--- config.mk ---
export PLATFORM = ihp-sg13g2
export DESIGN_NAME = secuencia_param_flat
export DESIGN_NICKNAME = d
export VERILOG_FILES = /design/src/rtl/secuencia_param_if.sv /design/src/rtl/secuencia_param.sv /design/src/flat_wrapper.sv
export SDC_FILE = /design/constraint.sdc
export NUM_CORES = 1
export LEC_CHECK = 0
export CORE_AREA = 18 18 81 84
export CTS_CLUSTER_DIAMETER = 80
export DETAILED_ROUTE_END_ITERATION = 12
export DIE_AREA = 0 0 99 102
export DONT_BUFFER_PORTS = 1
export GPL_TIMING_DRIVEN = 0
export PLACE_DENSITY = 0.57
export SYNTH_ARGS = -nofsm -noshare
export SYNTH_HDL_FRONTEND = slang
export SYNTH_SLANG_ARGS = --single-unit
--- constraint.sdc ---
create_clock -name clk -period 2 [get_ports clk]
set_clock_uncertainty 0.1 [all_clocks]
set_input_delay 0.4 -clock clk [delete_from_list [all_inputs] [get_ports clk]]
set_output_delay 0.4 -clock clk [all_outputs]
set_load 0.05 [all_outputs]
--- src/rtl/secuencia_param_if.sv ---
// Serial sample/flag bundle for the parametrised sequence detector.
// The master drives the sample strobe, data bit and count clear; the slave returns the flag and count.
interface secuencia_param_if #(
   parameter int CNT_W = 8
) ();
   logic             en;
   logic             w;
   logic             clear;
   logic             z;
   logic [CNT_W-1:0] count;

   modport master (output en, output w, output clear, input z, input count);
   modport slave  (input en, input w, input clear, output z, output count);
endinterface

--- src/rtl/secuencia_param.sv ---
// Parametrised serial pattern detector with Mealy/Moore output, optional overlap and a saturating match counter.
// hist keeps the last LEN-1 accepted bits; fill gates matching until enough fresh bits have arrived.
module secuencia_param #(
   parameter int             LEN     = 4,
   parameter logic [LEN-1:0] PATTERN = 4'b1011,
   parameter int             MOORE   = 0,
   parameter int             OVERLAP = 1,
   parameter int             CNT_W   = 8
) (
   input logic               clk,
   input logic               reset,
   secuencia_param_if.slave  bus
);
   localparam int           FW       = $clog2(LEN);
   localparam logic [FW-1:0] FILL_MAX = FW'(LEN - 1);

   if (LEN < 2 || LEN > 16) begin : g_len_bad
      $error("secuencia_param: LEN must be in 2..16");
   end

   logic [LEN-2:0]   hist;
   logic [FW-1:0]    fill;
   logic [CNT_W-1:0] count;
   logic [LEN-1:0]   hist_w;
   logic [LEN-2:0]   hist_nxt;
   logic             match_now;

   // Candidate window is the stored history plus the bit on the wire this cycle.
   always_comb begin
      hist_w    = {hist, bus.w};
      hist_nxt  = hist_w[LEN-2:0];
      match_now = bus.en & (fill == FILL_MAX) & (hist_w == PATTERN);
   end

   always_ff @(posedge clk) begin
      if (reset) begin
         hist <= '0;
         fill <= '0;
      end else if (bus.en) begin
         hist <= hist_nxt;
         // Non-overlap: the shifted bits stay in hist but fill marks them stale.
         if (OVERLAP == 0 && match_now)
            fill <= '0;
         else if (fill != FILL_MAX)
            fill <= fill + FW'(1);
      end
   end

   always_ff @(posedge clk) begin
      if (reset || bus.clear)
         count <= '0;
      else if (match_now && count != {CNT_W{1'b1}})
         count <= count + CNT_W'(1);
   end

   assign bus.count = count;

   if (MOORE != 0) begin : g_moore
      logic z_reg;
      always_ff @(posedge clk) begin
         if (reset) z_reg <= 1'b0;
         else       z_reg <= match_now;
      end
      assign bus.z = z_reg;
   end else begin : g_mealy
      assign bus.z = match_now & ~reset;
   end
endmodule

--- src/flat_wrapper.sv ---
// flat-port wrapper written by rule: the top's interface ports become plain ports
module secuencia_param_flat 
#(
   parameter int             LEN     = 4,
   parameter logic [LEN-1:0] PATTERN = 4'b1011,
   parameter int             MOORE   = 0,
   parameter int             OVERLAP = 1,
   parameter int             CNT_W   = 8
)
  (clk, reset, bus_en, bus_w, bus_clear, bus_z, bus_count);
  secuencia_param_if #(.CNT_W(CNT_W)) bus_i ();
  input logic clk;
  input logic reset;
  input wire logic [$bits(bus_i.en)-1:0] bus_en;
  input wire logic [$bits(bus_i.w)-1:0] bus_w;
  input wire logic [$bits(bus_i.clear)-1:0] bus_clear;
  output wire logic [$bits(bus_i.z)-1:0] bus_z;
  output wire logic [$bits(bus_i.count)-1:0] bus_count;
  assign bus_i.en = bus_en;
  assign bus_i.w = bus_w;
  assign bus_i.clear = bus_clear;
  assign bus_z = bus_i.z;
  assign bus_count = bus_i.count;
  secuencia_param #(.LEN(LEN), .PATTERN(PATTERN), .MOORE(MOORE), .OVERLAP(OVERLAP), .CNT_W(CNT_W)) u_core (.clk(clk), .reset(reset), .bus(bus_i));
endmodule
; ---- Word-level counts from Yosys, hierarchy flattened
; Cells that the tools add are included.
[classes]
add_sub_neg = 2
n_eq_ne = 4
bitwise = 4
n_reduce_logical = 3
[ops]
columns = operator, n
row1 = $add 8x1->8 const B, 1
row2 = $ne 8x8->1 const B, 1
row3 = $eq 4x4->1 const B, 1
row4 = $and 1x1->1, 3
row5 = $add 2x1->2 const B, 1
row6 = $eq 2x2->1 const B, 1
row7 = $ne 2x2->1 const B, 1
row8 = $reduce_and 2->1, 1
row9 = $logic_and 1x1->1, 1
row10 = $logic_or 1x1->1, 1
row11 = $not 1->1, 1
[totals]
ff_bits = 13
input_bits = 5
output_inout_bits = 9
elab_cells = 16

; ---- Longest topological paths before layout
; Gate-level depths: netlist of run 1.
[logic_depth]
ltp_word = 4
mapped_depth = 6
mapped_depth_nobuf = 4

; ---- Worst setup path before layout of run 1
; Ideal clock, no wire load.
[synth_timing]
kind = input port to output port
from = input bus_en
to = output bus_z
arrival_ps = 1133
required_ps = 1500
setup_slack_ps = 367
stages = 5
n_path_buf = 2
cell_sequence = buf_8 > nand4_1 > or2_1 > buf_4 > nor2_1
[synth_between]
elab_chain_len = 3
[synth_rtl]
columns = element, line
row1 = from (decl), flat_wrapper.sv:14  ; input wire logic [$bits(bus_i.en)-1:0] bus_en;
row2 = $and 1x1->1 (2 in a row), secuencia_param.sv:32  ; match_now = bus.en & (fill == FILL_MAX) & (hist_w == PATTERN);
row3 = $and 1x1->1, secuencia_param.sv:66  ; assign bus.z = match_now & ~reset;
row4 = to (decl), flat_wrapper.sv:17  ; output wire logic [$bits(bus_i.z)-1:0] bus_z;
; No other way between the ends.

; ---- Final worst setup path of run 1
; Ends and elaborated chain as after synthesis.

==> impl_metrics.tcl, run 1 <==
set metrics [dict create \
    run_status "complete, no violations" \
    worst_ir_drop_vdd_mv 1.724 \
    worst_pin_slew_ns 0.4387 \
    n_tap_cell 0 \
    area_growth_pct 10.74 \
    final_hold_viol_count 0 \
    clock-root-buffer "buf_2" \
    grt_setup_unrepaired "false" \
    wire_per_inst_um 21.07 \
    globalplace.congestion 0.4517 \
    critical_path_peak_fanout 8 \
    detailedRoute.firstPassIterationCount 4 \
    power.internal_w 0.0003918 \
    setup.worst_path.end_class "output pin" \
    critPathArrivalTime_ns 1.35 \
    number_of_core_rows 17 \
    drv_slew 0 \
    detailedPlacementHpwl_um 1537 \
    power.clock.fraction 0.181 \
    pwr-share-seq 0.785 \
    max_slew_headroom 0.8250 \
    critical_path_class "in -> out" \
    p_leak_nw 165.0 \
    max_clock_freq_mhz 541.8 \
    cts_hold_buffers 0 \
    worst_skew_pair.late_latency_ns 0.17 \
    switching_share 0.1347 \
    floorplan.core_area_um2 4010 \
    floorplan.die_area_um2 10100 \
    ctsHtreeMaxLevel 1 \
    io_pins 14 \
    fin_nets 98 \
    dr_total_vias 535 \
    ctsLongestPathBuffers 2 \
    worst-r2r-setup-slack_ns 0.56 \
    synth.lib_cells_used.distinct 22 \
    min_path_type "in -> reg" \
    report.final.setup_viol 0 \
    syn_avg_cell_area_um2 16.89 \
    syn_inst 74 \
    cts.reportedPaths.clkPinSlew_ns 0.07 \
    power_share_of_the_combinational_group 0.035 \
    placement.setup.worst_slack_ns 0.1266 \
    post_cts.resized_instances 0 \
    netlist.top_cell.by_area "dfrbpq_1" \
    timing.final.crit_period_ns 1.846 \
    synth.top_cell.area_share 0.5094 \
    switching_power_w 0.00006102 \
    grt_first_pass_wirelength_um 3103 \
    floorplan.initialDensity 0.3118 \
    clock_tree_from_tritoncts "built" \
    grt_start_max_net_pins 9 \
    portBuffers 0 \
    crit_path_start_kind "input pin" \
    tns_ns 0 \
    antenna_found_initial 0 \
    synth.top_cells.by_area "dfrbpq_1 (51%), a21oi_1 (6.5%), mux2_1 (5.8%)" \
    clkSinkCount 13 \
    via_count_of_the_first_global_routing_pass 511 \
    groute.usage.overall 0.02837 \
    min_period_over_period 0.9228 \
    cts_made_buffers 3 \
    die_w_um 99 \
    cap_viol_max_count 0 \
    initialDrtViolationCount 44 \
    antenna_cells_inserted 0 \
    ys_seq_area_frac 0.5094 \
    final.setup.worst_slack_ns 0.1544 \
    ys_ff_latch 13 \
    post-cts-setup-buffers 0 \
    die_y_um 102 \
    viasPerCell 5.815 \
    totalWireLength_um 1938 \
    overflow 0 \
    critPathRequiredTime_ns 1.50 \
    syn-cell-area_um2 1250 \
    final_layout_size_suffix_gt1_frac 0.09783 \
    drc 0 \
    ys_warn_count 1 \
    commonest_cells_after_routing_fill_and_taps_aside "dfrbpq_1 (13), tiehi (13), nor2_1 (10)" \
    postRouteAntennaNets 0 \
    fanout_violations 0 \
    power.density_nw_per_um2 327.2 \
]
[stage by stage]
step           cells  power [W]  instance area, µm²  hold slack (ns)  utilization
2_1_floorplan     86  0.0003750                1337           0.1683            -
3_3_place_gp      86  0.0003767                1337           0.1806       0.3335
3_5_place_dp      88  0.0003782                1352           0.1946       0.3371
4_1_cts           92  0.0004580                1384           0.1596       0.3452
5_1_grt           92  0.0004687                1384           0.1502       0.3452
6_report          92  0.0004530                1384           0.1707       0.3452
[metal layers]
layer	share of wire	GRT usage	up-vias	wire, µm
Metal2	0.60	0.07616	240	1157
Metal1	-	-	285	-
Metal5	0	0	-	0
Metal4	0.013	0	0	26
Metal3	0.39	0.04088	10	755
[layout make-up]
type,count,area [µm²]
multi-input combinational,52,533.4
fill,274,2625
timing repair buffer,2,14.52
inverter,5,27.22
tie,13,94.35
clock inverter,1,5.443
buffer,3,45.36
sequential,13,636.9
clock buffer,3,27.22
[flip-flops by register name (all words and copies together), names as in the netlist]
signal and flops:
u_core.hist 3, u_core.bus.count 8, u_core.fill 2
[cells in the mapped netlist]
cell / n
o21ai_1: 3
a21oi_1: 9
nand3b_1: 2
nor2_2: 1
buf_4: 1
nor4_2: 2
nor2_1: 10
tiehi: 1
inv_1: 5
nor3_1: 4
or2_1: 2
nand2b_1: 3
dfrbpq_1: 13
mux2_1: 4
and4_1: 1
nand3_1: 1
or3_2: 1
buf_1: 1
nand2_1: 4
and2_1: 2
buf_8: 1
nand4_1: 3
[path summary, 6_finish.rpt]
check	from	to	depth (start not counted)
min	reset	u_core.hist[2]	1
max	bus_en	bus_z	6
min reg2reg	u_core.fill[1]	u_core.fill[1]	2
max reg2reg	u_core.bus.count[0]	u_core.bus.count[6]	4
[worst max-delay path: stages]
cell,delay (ns)
buf_8,0.05
buf_1,0.13
nand4_1,0.18
or2_1,0.14
buf_4,0.09
nor2_1,0.34
[power by group through the flow]
stage	logic [W]	registers [W]	clock network, W
final	0.0000158	0.000355	0.0000818
after global routing	0.0000182	0.000354	0.0000964
after CTS	0.0000155	0.000355	0.0000878
after detailed placement	0.0000155	0.000363	0
after global placement	0.0000140	0.000363	0
after floorplan	0.0000127	0.000362	0
[logic make-up (layout without fill, tap and decap cells)]
kind of cell,after synthesis,in the layout,share of synthesized area
buf+inv,8,14,0.05806
compound gates,12,12,0.08708
other cells,1,13,0.005806
flops,13,13,0.5094
mux,4,4,0.05806
simple gates,36,36,0.2816
No activity file was read; power rests on OpenSTA's default activity.
==> run 2: changes to the inputs <==
Settings changed: ABC_AREA from default to 1, PLACE_DENSITY 0.57 to 0.56.
==> run 2 against run 1 <==
  * Maximum frequency up 19%
  * Final cell count up 5.4%
  * Routed wire length down 6.1%
  * Synthesized cell count up 9.5%
  * Sequential share of layout area up 2.1 points
  * Worst setup slack better by 0.30 ns
  * Via count down 6.5%
  * Design area down 4.3%
  * Count of clock-buffer cells in the layout unchanged
  * Area after synthesis down 3.6%
  * Non-clock buffer count down 5
==> impl_metrics.tcl, run 2 <==
set metrics [dict create \
    wirelength_metal2_um 1109 \
    critPathArrivalTime_ns 1.05 \
    detailedPlacementHpwl_um 1468 \
    power_share_of_the_combinational_group 0.026 \
    worst_skew_pair.late_latency_ns 0.17 \
    cts_hold_buffers 0 \
    drv_slew 0 \
    viasPerCell 5.155 \
    gr-max-usage-layer "Metal2" \
    min_path_type "in -> reg" \
    synth_xor_xnor_area_share 0.03614 \
    p_leak_nw 166.9 \
    postRouteAntennaNets 0 \
    power.internal_w 0.0003891 \
    rr_worst_depth 6 \
    synth_compound_gate_area_share 0.1130 \
    instances_no_fill 97 \
    floorplan.core_area_um2 4010 \
    ctsHtreeMaxLevel 1 \
    power.clock.fraction 0.187 \
    totalWireLength_um 1819 \
    critical_path_peak_fanout 8 \
    crit_path_max_incr_delay_ns 0.29 \
    grt_start_max_net_pins 9 \
    largest_register_ff_count 8 \
    switching_share 0.1424 \
    overflow 0 \
    multi_input_area_um2 489.9 \
    clock_tree_from_tritoncts "built" \
    critical_path.cell_chain "nand3_1 > nor3_2 > and2_1" \
    ctsLongestPathBuffers 2 \
    post_cts.resized_instances 0 \
    area.sequential_um2 636.9 \
    ys_warn_count 1 \
    biggest_registers_after_layout "u_core.bus.count: 8 flops, u_core.hist: 3 flops, u_core.fill: 2 flops" \
    main_combinational_cell_family_by_area_after_synthesis "simple AND/OR/NAND/NOR gates" \
    netlist.top_cell.by_area "dfrbpq_1" \
    run_status "complete, no violations" \
    cap_viol_max_count 0 \
    synth.top_cells.by_area "dfrbpq_1 (53%), a21oi_1 (8.3%), nand2_1 (7.8%)" \
    crit_path_start_kind "register" \
    min_delay_path_depth 1 \
    fin_nets 103 \
    grt_util_metal3 0.03902 \
    via_count_of_the_first_global_routing_pass 521 \
    post-cts-setup-buffers 0 \
    reg2reg_from "u_core.bus.count[0]" \
    whs_endpoint "u_core.fill[1]" \
    max_slew_headroom 0.8838 \
    synthMuxAreaShare 0 \
    critical_path_class "reg -> out" \
    min_period_over_period 0.7752 \
    timing.critical_path.buf_inv 0 \
    dr_total_vias 500 \
    drc 0 \
    portBuffers 0 \
    report.final.setup_viol 0 \
    globalplace.congestion 0.4621 \
    antenna_found_initial 0 \
    detailedRoute.firstPassIterationCount 3 \
    final_hold_viol_count 0 \
    max_clock_freq_mhz 645.0 \
    antenna_cells_inserted 0 \
    critPathRequiredTime_ns 1.50 \
    worst_ir_drop_vdd_mv 1.086 \
    timing.critical_path.slowest_stage_cell "and2_1" \
    pwr-share-seq 0.787 \
    timing.final.crit_period_ns 1.550 \
    die_y_um 102 \
    syn-cell-area_um2 1205 \
    commonest_cells_after_routing_fill_and_taps_aside "inv_1 (14), nand2_1 (13), dfrbpq_1 (13), tiehi (13), a21oi_1 (11)" \
    fillers 278 \
    final_layout_size_suffix_gt1_frac 0.07216 \
    ys_seq_area_frac 0.5286 \
    clock-root-buffer "buf_2" \
    synth_common_cells "dfrbpq_1 (13), inv_1 (13), nand2_1 (13)" \
    cts.reportedPaths.clkPinSlew_ns 0.07 \
    layout.cells.most_common "inv_1" \
    switching_power_w 0.00006461 \
    syn_avg_cell_area_um2 14.87 \
    wl_metal3_um 709 \
    capturing_point_of_the_worst_reg2reg_path "u_core.bus.count[5]" \
    grt_first_pass_wirelength_um 3009 \
    clkSinkCount 13 \
    number_of_core_rows 17 \
    worst_pin_slew_ns 0.2913 \
    setup.worst_path.end_class "output pin" \
    floorplan.die_area_um2 10100 \
    area_growth_pct 9.940 \
    use_metal2 0.07757 \
    metal4_usage 0 \
    yosys.area_share.simple 0.2575 \
    io_pins 14 \
    synth.lib_cells_used.distinct 16 \
    grt_setup_unrepaired "false" \
    fanout_violations 0 \
    ys_ff_latch 13 \
    wire_per_inst_um 18.75 \
    min_from "reset" \
    syn_inst 81 \
    floorplan.initialDensity 0.3005 \
    worst-r2r-setup-slack_ns 0.58 \
    die_w_um 99 \
    yosys_most_used_dff "dfrbpq_1" \
    dr_wl_metal4_um 0 \
    regMostFlops "u_core.bus.count" \
    placed_cells_incl_taps 93 \
    synth.top_cell.area_share 0.5286 \
    kind_of_cell_with_the_highest_combined_delay_on_the_critical_path "simple AND/OR/NAND/NOR gates" \
    groute.usage.overall 0.02816 \
    tns_ns 0 \
    initialDrtViolationCount 21 \
    n_tap_cell 0 \
    power.density_nw_per_um2 342.7 \
    cts_made_buffers 3 \
]
## run 2: cell types whose count changed in the layout (fill, tap and decap cells not counted), sizes merged, moves of 4 or more
cell,previous run,this run
nand3,1,5
nand2,4,15
mux2,4,0
buf,8,3
inv,6,14
## run 2: worst register-to-register path, stage delays in order (launching register included)
cell	delay [ns]
dfrbpq_1	0.38
nand2_2	0.16
nor3_2	0.12
nand4_1	0.26
nand2_2	0.15
nor2_1	0.06
nor3_1	0.08
## run 2: per-stage QoR
stage	cell area (µm²)	power (W)	hold slack, ns	util	worst slack [ns]
after floorplan	1292	0.0003738	0.1701	-	0.5774
after global placement	1292	0.0003759	0.1865	0.3222	0.4724
after detailed placement	1292	0.0003765	0.1878	0.3222	0.4665
after CTS	1325	0.0004584	0.1710	0.3303	0.4319
after global routing	1325	0.0004711	0.1525	0.3303	0.3401
final	1325	0.0004539	0.1767	0.3303	0.4497
## run 2: worst max-delay path by stage
stage               endpoint      startpoint  depth (start not counted)  slack, ns
finish                 bus_z  u_core.fill[0]                          3       0.45
global route           bus_z  u_core.fill[0]                          3       0.34
detailed placement     bus_z          bus_en                          3       0.47
floorplan              bus_z          bus_en                          3       0.58
global placement       bus_z          bus_en                          3       0.47
CTS                    bus_z  u_core.fill[0]                          3       0.43
## run 2: kinds of logic after synthesis
| logic type | Yosys count |
|---|---|
| buf+inv | 13 |
| simple gates | 36 |
| flops | 13 |
| compound gates | 15 |
| xor+xnor | 3 |
| other cells | 1 |
## run 2: area by class of cell
class                           instances  area share
Inverter                               13     0.05342
Clock inverter                          1    0.004110
Multi-Input combinational cell         54      0.3699
Clock buffer                            3     0.02055
Tie cell                               13     0.07123
Sequential cell                        13      0.4808
## run 2: per-layer routing
layer | share of wire | vias up
Metal2 | 0.61 | 208
Metal4 | 0 | 0
Metal1 | - | 292
Metal3 | 0.39 | 0
Metal5 | 0 | -
## run 2: power by group through the flow
stage / Combinational [W] / Clock (W) / Sequential (W)
floorplan: 0.00000964 / 0 / 0.000364
global placement: 0.0000112 / 0 / 0.000365
detailed placement: 0.0000116 / 0 / 0.000365
global route: 0.0000138 / 0.000102 / 0.000356
finish: 0.0000118 / 0.0000849 / 0.000357
CTS: 0.0000116 / 0.0000904 / 0.000356
==> run 3: changes to the inputs <==
Clock period 2 ns to 1.45 ns, I/O delays scaled along.
==> run 3 against run 2 <==
  * Worst hold slack worse by 0.11 ns
  * Final cell count up 3.1%
  * Global-route usage unchanged
  * Worst setup slack worse by 0.32 ns
  * Highest routed layer is now Metal4
  * Utilization up 0.90 points
  * Critical path type is now reg -> reg
  * Design area up 2.7%
  * First-iteration DRC count down 4.8%
  * Combinational power up 38%
==> impl_metrics.tcl, run 3 (synthesis results as in run 2) <==
set metrics [dict create \
    detailedPlacementHpwl_um 1468 \
    final.setup.worst_slack_ns 0.1267 \
    globalplace.congestion 0.4621 \
    clock_tree_from_tritoncts "built" \
    ctsHtreeMaxLevel 1 \
    hold_ws_ns 0.06492 \
    cts.reportedPaths.clkPinSlew_ns 0.08 \
    dr_total_vias 517 \
    setup.worst_path.end_class "register" \
    critPathArrivalTime_ns 1.27 \
    io_pins 14 \
    worst-r2r-setup-slack_ns 0.13 \
    portBuffers 0 \
    worst_skew_pair.late_latency_ns 0.17 \
    placement.setup.worst_slack_ns 0.01798 \
    clkSinkCount 13 \
    area_growth_pct 12.95 \
    antenna_found_initial 0 \
    largest_register_ff_count 8 \
    cap_viol_max_count 0 \
    commonest_cells_after_routing_fill_and_taps_aside "inv_1 (14), nand2_1 (13), tiehi (13)" \
    critical_path_peak_fanout 7 \
    final_layout_size_suffix_gt1_frac 0.1200 \
    floorplan.initialDensity 0.3005 \
    min_path_type "in -> reg" \
    antenna_cells_inserted 0 \
    number_of_core_rows 17 \
    fanout_violations 0 \
    power.density_nw_per_um2 461.2 \
    biggest_registers_after_layout "u_core.bus.count: 8 flops, u_core.hist: 3 flops, u_core.fill: 2 flops" \
    postRouteAntennaNets 0 \
    die_y_um 102 \
    via_count_of_the_first_global_routing_pass 519 \
    regMostFlops "u_core.bus.count" \
    min_period_over_period 0.9126 \
    floorplan.core_area_um2 4010 \
    wire_per_inst_um 18.79 \
    grt_start_max_net_pins 9 \
    clock-root-buffer "buf_2" \
    overflow 0 \
    groute.usage.overall 0.02816 \
    worst_pin_slew_ns 0.2720 \
    p_leak_nw 165.0 \
    ctsLongestPathBuffers 2 \
    drv_slew 0 \
    cts_made_buffers 3 \
    report.final.setup_viol 0 \
    detailedRoute.firstPassIterationCount 4 \
    n_tap_cell 0 \
    timing.final.crit_period_ns 1.323 \
    die_w_um 99 \
    finalCoreUtilization 0.3394 \
    crit_path_start_kind "register" \
    finalPower_w 0.0006276 \
    worst_ir_drop_vdd_mv 1.505 \
    critical_path_class "reg -> reg" \
    max_slew_headroom 0.8915 \
    totalWireLength_um 1879 \
    run_status "complete, no violations" \
    fin_nets 106 \
    fillers 279 \
    floorplan.die_area_um2 10100 \
    layout.cells.most_common "inv_1" \
    drc 0 \
    final_hold_viol_count 0 \
    viasPerCell 5.170 \
    critPathRequiredTime_ns 1.40 \
    initialDrtViolationCount 20 \
    grt_first_pass_wirelength_um 3009 \
    max_clock_freq_mhz 755.7 \
]
-- run 3: cell types whose count changed in the layout (fill, tap and decap cells not counted), sizes merged --
| cell | change |
|---|---|
| buf | +3 |
-- run 3: area by class of cell --
type                            count  area [µm²]  share of cell area
Tie cell                           13       94.35             0.06933
Clock buffer                        3       27.22             0.02000
Clock inverter                      1       5.443            0.004000
Multi-Input combinational cell     54       491.7              0.3613
Timing Repair Buffer                3       29.03             0.02133
Inverter                           13       70.76             0.05200
Sequential cell                    13       642.3              0.4720
-- run 3: worst paths after layout --
path,start,cells after the start,endpoint
setup / recovery,u_core.bus.count[1],7,u_core.bus.count[5]
hold / removal,reset,1,u_core.fill[1]
setup reg to reg,u_core.bus.count[1],7,u_core.bus.count[5]
hold reg to reg,u_core.hist[2],2,u_core.hist[2]
-- run 3: stage by stage --
stage	cells	setup TNS, ns	instance area, µm²
after floorplan	93	0	1292
after global placement	93	0	1292
after detailed placement	93	0	1292
after CTS	97	0	1328
after global routing	100	-0.02187	1361
final	100	0	1361
-- run 3: repair_timing --
item                                    CTS  global route
endpoints found under the setup margin    3             9
setup buffers                             0             3
hold endpoints to repair                  0             0
hold buffers                              0             0
gates cloned                              0             0
pin swaps                                 0             2
gates resized for setup                   2             2
-- run 3: routing by layer --
| metal | wire [µm] | share of wire | vias to the layer above | GRT usage |
|---|---|---|---|---|
| Metal1 | - | - | 296 | - |
| Metal2 | 1159 | 0.62 | 219 | 0.07757 |
| Metal3 | 717 | 0.38 | 2 | 0.03902 |
| Metal4 | 2 | 0.0011 | 0 | 0 |
| Metal5 | 0 | 0 | - | 0 |
-- run 3: worst max-delay path, stage by stage, from the launching register on --
cell and delay, ns:
dfrbpq_1 0.36, nand2_2 0.15, nor3_2 0.12, nand4_1 0.14, buf_4 0.12, nand2_2 0.07
nor2_1 0.05, nor3_1 0.08
-- run 3: power breakdown --
part           internal [W]  total (W)  switching [W]
registers          0.000489   0.000493     0.00000378
logic            0.00000400  0.0000163      0.0000123
clock network     0.0000438   0.000118      0.0000744
